### config.mk
export PLATFORM = ihp-sg13g2
export DESIGN_NAME = exmem_stage
export DESIGN_NICKNAME = d
export VERILOG_FILES = /design/src/rtl/exmem_stage.sv
export SDC_FILE = /design/constraint.sdc
export NUM_CORES = 1
export LEC_CHECK = 0
export BUFFER_PORTS_ARGS = -buffer_cell sg13g2_buf_2
export CAP_MARGIN = 20
export CORE_MARGIN = 20
export CORE_UTILIZATION = 46
export CTS_BUF_LIST = sg13g2_buf_4
export CTS_CLUSTER_DIAMETER = 60
export DETAILED_ROUTE_END_ITERATION = 8
export GPL_TIMING_DRIVEN = 0
export HOLD_SLACK_MARGIN = 0.06
export PLACE_DENSITY_LB_ADDON = 0.25
export SETUP_SLACK_MARGIN = 0.1
export SYNTH_ARGS = -nofsm -noshare
export SYNTH_HDL_FRONTEND = slang
export SYNTH_SLANG_ARGS = --single-unit
### constraint.sdc
create_clock -name clk -period 0.8 [get_ports clk]
set_input_delay 0.04 -clock clk [delete_from_list [all_inputs] [get_ports clk]]
set_output_delay 0.04 -clock clk [all_outputs]
set_load 0.02 [all_outputs]
### src/rtl/exmem_stage.sv
// EX/MEM pipeline register: captures ALU result, destination and store operand,
// and precomputes byte-enables, lane-shifted store data and misalignment.
module exmem_stage #(
  parameter int WordSize    = 32,
  parameter int RegAddrBits = 5
) (
  input  logic                   clk,
  input  logic                   rstn,
  input  logic                   stall,
  input  logic                   flush,
  input  logic                   valid_in,
  input  logic [RegAddrBits-1:0] rdn_in,
  input  logic [WordSize-1:0]    alu_out_in,
  input  logic [WordSize-1:0]    rs2d,
  input  logic [1:0]             mem_op_in,
  input  logic [1:0]             mem_size_in,
  input  logic                   load_unsigned_in,
  output logic                   valid,
  output logic [RegAddrBits-1:0] rdn,
  output logic [WordSize-1:0]    alu_out,
  output logic [WordSize-1:0]    mem_data,
  output logic [WordSize/8-1:0]  mem_be,
  output logic                   mem_read,
  output logic                   mem_write,
  output logic [1:0]             mem_size,
  output logic                   load_unsigned,
  output logic                   misaligned
);

  localparam int NB     = WordSize / 8;
  localparam int OB     = $clog2(NB);
  // mem_size_in tops out at 3, so wider words never need clamping beyond that
  localparam int OB_SAT = (OB > 3) ? 3 : OB;

  localparam logic [1:0] OP_LOAD  = 2'd1;
  localparam logic [1:0] OP_STORE = 2'd2;

  logic [OB-1:0]       off;
  logic [1:0]          es;
  logic                is_load;
  logic                is_store;
  logic                is_mem;
  logic                mis;
  int                  n_bytes;
  logic [OB-1:0]       lane_mask;
  logic [NB-1:0]       size_be;
  logic [WordSize-1:0] size_mask;
  logic [NB-1:0]       be_shifted;
  logic [WordSize-1:0] data_shifted;

  assign off      = alu_out_in[OB-1:0];
  assign es       = (int'(mem_size_in) > OB_SAT) ? 2'(OB_SAT) : mem_size_in;
  assign is_load  = (mem_op_in == OP_LOAD);
  assign is_store = (mem_op_in == OP_STORE);
  assign is_mem   = is_load | is_store;

  always_comb begin
    n_bytes   = 1 << es;
    lane_mask = '0;
    size_be   = '0;
    size_mask = '0;
    for (int j = 0; j < OB; j++) begin
      lane_mask[j] = (j < int'(es));
    end
    for (int i = 0; i < NB; i++) begin
      size_be[i]         = (i < n_bytes);
      size_mask[8*i +: 8] = {8{size_be[i]}};
    end
  end

  assign mis          = is_mem & (|(off & lane_mask));
  assign be_shifted   = size_be << off;
  assign data_shifted = (rs2d & size_mask) << {off, 3'b000};

  // Priority: reset, then flush (beats stall), then stall holds, else capture.
  // A capture with valid_in low produces the same bubble as a flush.
  always_ff @(posedge clk or negedge rstn) begin
    if (!rstn) begin
      valid         <= 1'b0;
      rdn           <= '0;
      alu_out       <= '0;
      mem_data      <= '0;
      mem_be        <= '0;
      mem_read      <= 1'b0;
      mem_write     <= 1'b0;
      mem_size      <= '0;
      load_unsigned <= 1'b0;
      misaligned    <= 1'b0;
    end else if (flush || (!stall && !valid_in)) begin
      valid         <= 1'b0;
      rdn           <= '0;
      alu_out       <= '0;
      mem_data      <= '0;
      mem_be        <= '0;
      mem_read      <= 1'b0;
      mem_write     <= 1'b0;
      mem_size      <= '0;
      load_unsigned <= 1'b0;
      misaligned    <= 1'b0;
    end else if (!stall) begin
      valid         <= 1'b1;
      rdn           <= is_store ? '0 : rdn_in;
      alu_out       <= alu_out_in;
      mem_data      <= (is_store && !mis) ? data_shifted : '0;
      mem_be        <= (is_mem && !mis) ? be_shifted : '0;
      mem_read      <= is_load & ~mis;
      mem_write     <= is_store & ~mis;
      mem_size      <= es;
      load_unsigned <= load_unsigned_in;
      misaligned    <= mis;
    end
  end

endmodule

==> out/qor.txt, run 1 <==
Status - finished, violations left
Failing checks - max-fanout violations
Total vias in the final route - 3,992
Mean Syn Cell Area - 17.3 um^2
Clock Sinks - 80
Skew final - 0 ps
Std-Cell Rows - 31
Vias per cell - 5.93
Hpwl dp - 14.8 mm
WL Metal3 - 8.19 mm
Post-DRT Antenna Nets - 0
DRC violations left - 0
Fin. max-slew vios - 0
Crit path largest cell delay - 350 ps
Worst setup margin - 75.9 ps
CP max FO - 2
Yosys reg bits - 80
Port Buffers - 157
WP data arrival - 870 ps
Most common cell on crit path - o21ai_1
Final setup viols - 0
Core Area - 14,000 um^2
Slew margin rel. - 90.8%
R2R Path End - rdn[0]
Die Y - 160 um
Pwr dens - 810 nW/um^2
Fin nets - 754
I/O pins - 159
Unrepaired setup endpoints after global routing - true
CTS Buf Count - 17
Hold path depth - 5
Max-cap check violation count - 0
CP startpoint - rs2d[13]
Metal2 WL - 10.5 mm
Sequential fraction of the synthesis area - 59.1%
Die X - 160 um
R2R Setup Slk - 310 ps
Startpoint of the worst hold path - mem_size_in[1]
Dpl ws - -452 ps
CP max stage cell - dlygate4sd3_1
Max VDD drop - 9.92 mV
Fmax - 1380 MHz
Largest net degree at the start of global routing - 17
Initial antenna violation count - 0
Root Driver - buf_4
Actual slew at the worst max-slew pin - 231 ps
Worst skew pair latency - 280 ps
Fin crit period - 724 ps
R2r startpoint - rdn[0]
Final hold violation count - 0
Synth unique cells - 25
Critical path startpoint category - primary input
CTS max path bufs - 2
Initial Util - 47.4%
Vias in the first global route - 4,093
Post-synthesis cell count - 384
Synth Warn # - 1
Hold WC Path Type - primary input to flip-flop
Crit-path cells - dlygate4sd3_1 -> buf_2 -> o21ai_1 -> o21ai_1 -> a21oi_1 -> o21ai_1
Leak - 331 nW
Detail Route Metal4 WL - 1.25 mm
Die footprint - 25,600 um^2
Clock-pin slew on the worst setup and hold paths - 50 ps
Final period util - 90.5%
Required time worst endpoint - 940 ps
Total gr overflow - 0
Worst Reg-to-Reg Cells - 2
Final WL - 19.9 mm
Total track usage - 10.3%
Critical Path Sink Type - flip-flop
Placer Congestion - 0.572
Average routed wire per standard cell - 29.6 um
Post-Syn Area - 6630 um^2
Ratio of cells with drive above 1 in the final layout - 32.4%
DRT iter0 DRCs - 296
H-tree Lvls - 4
First-pass GRT wire length - 29.3 mm
Syn nets - 463
Area grow syn2layout - 52.5%
Max-fanout violation count - 1
Setup total negative slack - 0 ps
# diodes - 0
Worst Hold Endpoint - mem_data[24]
Critical setup path kind - primary input to flip-flop
Num tapcells - 0
CTS tree - built
Pre-antenna DRT Iters - 5
[where the power goes]
group,switching [W],internal [W]
clock network,0.000881,0.000774
registers,0.0000290,0.00550
logic,0.000475,0.000526
[how the worst max path moves through the flow]
stage               depth (start not counted)      endpoint  slack, ps
detailed placement                          8  mem_data[25]       -450
global route                                6  mem_data[29]         60
CTS                                         7        rdn[4]         80
finish                                      6  mem_data[29]         80
floorplan                                   6  mem_data[21]         10
global placement                            1   alu_out[13]       -460
[through the flow]
step	instance area (um^2)	utilization (%)	instances	power, W	hold WS (ps)
after floorplan	6700	-	384	0.00590	92.7
after global placement	8120	58.0	541	0.00625	183
after detailed placement	8390	59.9	578	0.00630	188
after CTS	9850	70.3	666	0.00815	-55.2
after global routing	10100	72.2	673	0.00842	67.5
final	10100	72.2	673	0.00819	62.7
[layout by cell type (no fill, tap or decap), types with 4 or more instances in the layout]
| master | instances |
|---|---|
| buf_2 | 165 |
| dfrbpq_1 | 80 |
| nor2_1 | 8 |
| and3_1 | 9 |
| a21oi_1 | 16 |
| nor2b_2 | 4 |
| buf_1 | 40 |
| nor2b_1 | 8 |
| and2_1 | 13 |
| dlygate4sd3_1 | 67 |
| nand2_1 | 48 |
| inv_1 | 39 |
| nor2_2 | 4 |
| a221oi_1 | 7 |
| o21ai_1 | 45 |
| nand2b_1 | 10 |
| a22oi_1 | 36 |
| buf_4 | 29 |
| a21o_1 | 15 |
| buf_8 | 13 |
[worst max-delay path: cells and delay by family]
kind | cells | cell delay [ps]
compound gates | 4 | 390
buf+inv | 2 | 430
[layer usage]
layer / GRT usage (%) / share of wire (%) / up-vias
Metal1: - / - / 1944
Metal2: 26.9 / 52 / 1871
Metal3: 15.3 / 41 / 172
Metal4: 0.265 / 6.3 / 5
Metal5: 0 / 0.14 / -
[synthesized netlist by cell type, drive strengths merged]
cell type / instances / area share (%)
xnor2: 3 / 0.66
a21o: 15 / 2.9
nand2b: 11 / 1.5
or3: 1 / 0.19
and2: 13 / 1.8
inv: 39 / 3.2
a22oi: 36 / 5.9
a221oi: 7 / 1.5
nor3: 2 / 0.27
nor2b: 12 / 1.6
buf: 28 / 3.6
o21ai: 45 / 6.2
and3: 9 / 1.7
nand2: 48 / 5.3
nand4: 2 / 0.33
nor2: 12 / 1.4
dfrbpq: 80 / 59
nand3: 2 / 0.27
a21oi: 17 / 2.3
nand3b: 1 / 0.19
or2: 1 / 0.14
[state kept, by name, indices dropped and copies added (netlist names)]
register,count
alu_out,32
mem_data,32
mem_be,4
misaligned,1
mem_size,2
mem_read,1
mem_write,1
rdn,5
load_unsigned,1
valid,1
[kinds of logic after synthesis]
group                     count (synthesis)  share of synthesized area [%]
AOI/OAI and AO/OA                       120                           18.8
xor gates and xnor gates                  3                          0.657
buffers and inverters                    67                           6.81
DFF                                      80                           59.1
and+or+nand+nor                         114                           14.7
[cell type report]
cell class / count / area (um^2)
inverter: 39 / 212
sequential: 80 / 3920
buffer: 28 / 361
timing repair buffer: 272 / 3080
multi-input combinational: 237 / 2300
clock buffer: 17 / 247
fill: 633 / 3890
[repair_timing]
action,CTS,global route
setup buffers,6,3
endpoints found under the hold margin,59,3
hold buffers,65,4
pin swaps,4,15
setup endpoints to repair,66,56
gates resized for setup,30,26
Note: power is estimated with default switching activity, not from simulation.
==> run 2: changes to the inputs <==
--- a/config.mk
+++ b/config.mk
@@ -7,6 +7,7 @@
 export LEC_CHECK = 0
 export BUFFER_PORTS_ARGS = -buffer_cell sg13g2_buf_2
 export CAP_MARGIN = 20
+export CORE_ASPECT_RATIO = 0.9
 export CORE_MARGIN = 20
 export CORE_UTILIZATION = 46
 export CTS_BUF_LIST = sg13g2_buf_4
==> out/qor.txt, run 2 (synthesized netlist as in run 1, its figures left out) <==
Fin nets - 756 (+0.27%)
H-tree Lvls - 4 (unchanged)
Metal2 usage - 27.7% (+0.78 points)
Worst path depth - 9 (+3)
CP max stage cell - nand2b_2
GR peak layer - Metal2
Area grow syn2layout - 51.7%
Unrepaired setup endpoints after global routing - true
Leak - 327 nW (-1.2%)
Critical path startpoint category - primary input
Final core area utilization - 72.7% (+0.52 points)
Crit path largest cell delay - 120 ps (-230 ps)
Worst skew pair latency - 280 ps (about the same)
Std-Cell Rows - 29 (-6.5%)
Crit path buf inv count - 5 (+3)
CTS max path bufs - 2 (unchanged)
CTS tree - built
DRT iter0 DRCs - 343 (+16%)
Slew margin rel. - 89.9% (-0.88 points)
Total gr overflow - 0 (unchanged)
Fmax - 1340 MHz (-2.8%)
Pre-antenna DRT Iters - 4 (-1)
Metal3 Use GR - 15.0% (-0.30 points)
Placer Congestion - 0.577 (+0.86%)
Root Driver - buf_4
Most common cell on crit path - buf_2
WP data arrival - 890 ps (+20 ps)
Actual slew at the worst max-slew pin - 253 ps (+22.1 ps)
DRC violations left - 0 (unchanged)
Initial antenna violation count - 0 (unchanged)
Critical Path Sink Type - flip-flop
Num tapcells - 0 (unchanged)
Last element of the critical path - mem_data[30]
Metal4 Use GR - 0.552% (+0.29 points)
Critical setup path kind - primary input to flip-flop
Max VDD drop - 17.2 mV (+74%)
Initial Util - 47.9% (+0.57 points)
CTS Buf Count - 17 (unchanged)
Vias in the first global route - 4,098 (+0.12%)
Pwr dens - 812 nW/um^2 (+0.36%)
Port Buffers - 157 (unchanged)
Crit-path cells - buf_16 -> nand2b_2 -> nor2_2 -> buf_2 -> nand3_1 -> buf_4 -> buf_8 -> buf_2 -> o21ai_1
Clock-pin slew on the worst setup and hold paths - 50 ps (about the same)
Total track usage - 10.4% (+0.13 points)
I/O pins - 159 (unchanged)
R2R Path End - rdn[1]
Total vias in the final route - 3,979 (-0.33%)
Die Y - 154 um (-3.8%)
Final Power - 0.00818 W (-0.13%)
Top Family by Delay on Critical Path - buffers and inverters
R2R Setup Slk - 320 ps (about the same)
Final hold violation count - 0 (unchanged)
Die X - 167 um (+4.1%)
Failing checks - max-fanout violations
Hold WC Path Type - primary input to flip-flop
First-pass GRT wire length - 29.5 mm (+0.69%)
CP startpoint - stall
Post-DRT Antenna Nets - 0 (unchanged)
Final period util - 93.1% (+2.6 points)
Max-fanout violation count - 1 (unchanged)
# diodes - 0 (unchanged)
Vias per cell - 5.89 (-0.62%)
Top Registers - alu_out x32, mem_data x32, rdn x5
Hpwl dp - 15.0 mm (+1.8%)
Average routed wire per standard cell - 30.0 um (+1.3%)
Clock Sinks - 80 (unchanged)
R2r startpoint - rdn[1]
Fill count - 590 (-6.8%)
Worst Reg-to-Reg Cells - 2 (unchanged)
Final setup viols - 0 (unchanged)
CP max FO - 3 (+1)
Largest net degree at the start of global routing - 17 (unchanged)
Core Area - 13,800 um^2 (-1.2%)
Max-cap check violation count - 0 (unchanged)
Leading cell type in the layout, fill and taps excluded - buf_2
Die footprint - 25,600 um^2 (about the same)
Required time worst endpoint - 950 ps (about the same)
Status - finished, violations left
Final WL - 20.3 mm (+1.6%)
Fin. max-slew vios - 0 (unchanged)
Ratio of cells with drive above 1 in the final layout - 32.4% (+0.052 points)
Fin crit period - 745 ps (+20.7 ps)
Commonest non-fill, non-tap cells in the layout - buf_2 (170), dfrbpq_1 (80), dlygate4sd3_1 (61), nand2_1 (46)
Skew final - 0 ps (unchanged)
run 2: worst min path at each step:
stage | cells after the start | from | to | slack, ps
after global placement | 2 | flush | valid | 180
after global routing | 5 | rs2d[10] | mem_data[10] | 60
final | 5 | rs2d[21] | mem_data[29] | 70
after floorplan | 1 | flush | valid | 90
after detailed placement | 2 | flush | valid | 190
after CTS | 4 | mem_op_in[0] | mem_data[23] | 60
run 2: cell type report:
class,instances,area [um^2],area share [%]
clock buffer,17,247,2.45
sequential,80,3920,38.9
inverter,39,212,2.11
timing repair buffer,274,3070,30.5
multi-input combinational,237,2300,22.9
buffer,28,314,3.12
run 2: what timing repair did:
item                                    4_1_cts  5_1_grt
gates cloned                                  0        0
endpoints found under the hold margin        59        1
endpoints found under the setup margin       68       57
hold buffers                                 63        1
setup buffers                                 9        7
resized for setup                            34       22
pin swaps                                     5       12
run 2: routing by layer:
metal | part of all wire, % | vias to the layer above | routed length [um]
Metal1 | - | 1949 | -
Metal2 | 52 | 1801 | 10400
Metal3 | 40 | 227 | 8130
Metal4 | 8.3 | 2 | 1680
Metal5 | 0.094 | - | 19
run 2: power by group:
part	switching, W	internal, W
clock	0.000883	0.000774
combinational	0.000479	0.000510
sequential	0.0000295	0.00550
total	0.00139	0.00679
run 2: worst register-to-register path: cells and delay by family (launching register included):
kind	cells	stage delay, ps
flops	1	190
compound gates	1	100
simple gates	1	80
run 2: stage by stage:
| step | TNS (ps) | instances | hold WS (ps) | setup slack (ps) | area (um^2) |
|---|---|---|---|---|---|
| global placement | -44070 | 541 | 179 | -467 | 8120 |
| detailed placement | -26910 | 578 | 194 | -476 | 8390 |
| finish | 0 | 675 | 71.7 | 55.2 | 10100 |
| floorplan | 0 | 384 | 92.7 | 11.5 | 6700 |
| global route | 0 | 675 | 60.0 | 52.1 | 10100 |
| CTS | 0 | 667 | 57.8 | 79.4 | 9900 |
==> run 3: changes to the inputs <==
--- a/config.mk
+++ b/config.mk
@@ -5,13 +5,12 @@
 export SDC_FILE = /design/constraint.sdc
 export NUM_CORES = 1
 export LEC_CHECK = 0
-export BUFFER_PORTS_ARGS = -buffer_cell sg13g2_buf_2
+export BUFFER_PORTS_ARGS = -buffer_cell sg13g2_buf_4
 export CAP_MARGIN = 20
 export CORE_ASPECT_RATIO = 0.9
 export CORE_MARGIN = 20
 export CORE_UTILIZATION = 46
 export CTS_BUF_LIST = sg13g2_buf_4
-export CTS_CLUSTER_DIAMETER = 60
 export DETAILED_ROUTE_END_ITERATION = 8
 export GPL_TIMING_DRIVEN = 0
 export HOLD_SLACK_MARGIN = 0.06
==> out/qor.txt, run 3 (synthesized netlist as in run 1, its figures left out) <==
Status - finished, violations left
Failing checks - negative hold slack, max-fanout violations, negative setup slack
Slew margin rel. - 89.9% (about the same)
Crit path buf inv count - 5 (unchanged)
Dpl ws - -486 ps (-10.1 ps)
Worst Hold Endpoint - mem_read
Fmax - 1250 MHz (-7.1%)
Final period util - 100% (+7.1 points)
Average routed wire per standard cell - 33.0 um (+9.8%)
Total track usage - 11.0% (+0.65 points)
Worst Reg-to-Reg Cells - 2 (unchanged)
Pre-antenna DRT Iters - 5 (+1)
Critical Path Sink Type - flip-flop
Unrepaired setup endpoints after global routing - true
Worst setup margin - -1.62 ps (-56.8 ps)
Fin crit period - 802 ps (+56.8 ps)
CP max stage cell - o21ai_1
R2R Setup Slk - 290 ps (-30 ps)
CP max FO - 8 (+5)
R2R Path End - mem_data[30]
Startpoint of the worst hold path - mem_op_in[0]
Max-fanout violation count - 1 (unchanged)
Area grow syn2layout - 67.1%
Vias per cell - 6.29 (+6.8%)
Commonest non-fill, non-tap cells in the layout - buf_4 (180), dfrbpq_1 (71), dlygate4sd3_1 (64), buf_1 (46)
Num tapcells - 0 (unchanged)
First-pass GRT wire length - 31.2 mm (+5.8%)
Actual slew at the worst max-slew pin - 252 ps (-0.531 ps)
Final setup viols - 1 (+1)
Top Family by Delay on Critical Path - buffers and inverters
Multi-input logic area - 2290 um^2 (-0.47%)
I/O pins - 159 (unchanged)
Initial antenna violation count - 0 (unchanged)
Ratio of cells with drive above 1 in the final layout - 33.4% (+0.99 points)
Metal3 Use GR - 15.4% (+0.42 points)
Leak - 302 nW (-7.5%)
Std-Cell Rows - 29 (unchanged)
Fin. max-slew vios - 0 (unchanged)
Max VDD drop - 15.9 mV (-7.7%)
Hold WC Path Type - primary input to flip-flop
Skew final - 0 ps (unchanged)
Leading cell type in the layout, fill and taps excluded - buf_4
Register Area - 3940 um^2 (+0.42%)
Initial Util - 47.9% (unchanged)
Fill count - 481 (-18%)
Die X - 167 um (unchanged)
CTS tree - built
Final Power - 0.00840 W (+2.7%)
Hpwl dp - 15.5 mm (+3.2%)
Core Area - 13,800 um^2 (unchanged)
Max-cap check violation count - 0 (unchanged)
Critical path startpoint category - primary input
Hold path depth - 3 (-2)
Clock Sinks - 80 (unchanged)
# diodes - 0 (unchanged)
Final Hold Slack - -45.8 ps (-118 ps)
Metal4 Use GR - 1.01% (+0.46 points)
Final WL - 22.6 mm (+11%)
GR peak layer - Metal2
Crit path largest cell delay - 150 ps (+30 ps)
DRT iter0 DRCs - 490 (+43%)
CTS Buf Count - 17 (unchanged)
Pwr dens - 758 nW/um^2 (-6.8%)
Crit-path cells - buf_4 -> buf_2 -> buf_8 -> buf_2 -> buf_4 -> nand2_2 -> o21ai_1 -> a21oi_1 -> o21ai_1
Placer Congestion - 0.573 (-0.62%)
Required time worst endpoint - 960 ps (about the same)
Fin nets - 766 (+1.3%)
H-tree Lvls - 4 (unchanged)
DRC violations left - 0 (unchanged)
Metal2 usage - 29.7% (+2.0 points)
Root Driver - buf_4
Die footprint - 25,600 um^2 (unchanged)
Critical setup path kind - primary input to flip-flop
CTS max path bufs - 2 (unchanged)
Clock-pin slew on the worst setup and hold paths - 60 ps (about the same)
Worst skew pair latency - 280 ps (about the same)
Port Buffers - 157 (unchanged)
Total gr overflow - 0 (unchanged)
WP data arrival - 960 ps (+70 ps)
Total vias in the final route - 4,312 (+8.4%)
Post-DRT Antenna Nets - 0 (unchanged)
Final hold violation count - 1 (+1)
Die Y - 154 um (unchanged)
Top Registers - alu_out x32, mem_data x32, rdn x5
Vias in the first global route - 4,137 (+0.95%)
R2r startpoint - mem_data[30]
Largest net degree at the start of global routing - 17 (unchanged)
==> run 3: worst max-delay path by stage <==
stage / start / end / slack, ps / cells past startpoint
after floorplan: mem_size_in[1] / mem_data[21] / 10 / 6
after global placement: mem_size_in[1] / mem_data[25] / -200 / 7
after detailed placement: stall / mem_data[26] / -490 / 9
after CTS: stall / mem_data[26] / 90 / 9
after global routing: stall / rdn[4] / -20 / 7
final: alu_out_in[0] / mem_data[30] / -2 / 9
==> run 3: cell type report <==
type / instances / share of cell area (%)
plain buffers: 28 / 3.03
repair buffers: 284 / 36.7
inverters: 39 / 1.92
multi-input cells: 237 / 20.7
clock buffers: 17 / 2.23
flip-flops and latches: 80 / 35.5
==> run 3: metrics by stage <==
step | setup TNS, ps | cells | util [%] | cell area [um^2]
floorplan | 0 | 384 | - | 6700
global placement | -8110 | 541 | 64.8 | 8970
detailed placement | -29310 | 579 | 66.8 | 9250
CTS | 0 | 669 | 77.6 | 10700
global route | -114 | 685 | 80.1 | 11100
finish | -1.62 | 685 | 80.1 | 11100
==> run 3: power breakdown <==
| part | internal (W) | switching [W] |
|---|---|---|
| clock | 0.000774 | 0.000892 |
| sequential | 0.00551 | 0.0000361 |
| combinational | 0.000662 | 0.000525 |
| total | 0.00694 | 0.00145 |
==> run 3: worst register-to-register path: stages (launching register included) <==
cell and delay (ps):
dfrbpq_1 220, nand2_1 80, o21ai_1 70
==> run 3: routing by layer <==
layer   routed length, um  up-vias
Metal1                  -     1979
Metal2              11400     1991
Metal3               8710      321
Metal4               2310       21
Metal5                132        -
==> run 3: repair_timing <==
| item | CTS | global route |
|---|---|---|
| resized for setup | 29 | 48 |
| setup endpoints to repair | 63 | 62 |
| pin swaps | 4 | 21 |
| hold buffers | 69 | 2 |
| setup buffers | 4 | 14 |
| endpoints found under the hold margin | 63 | 4 |
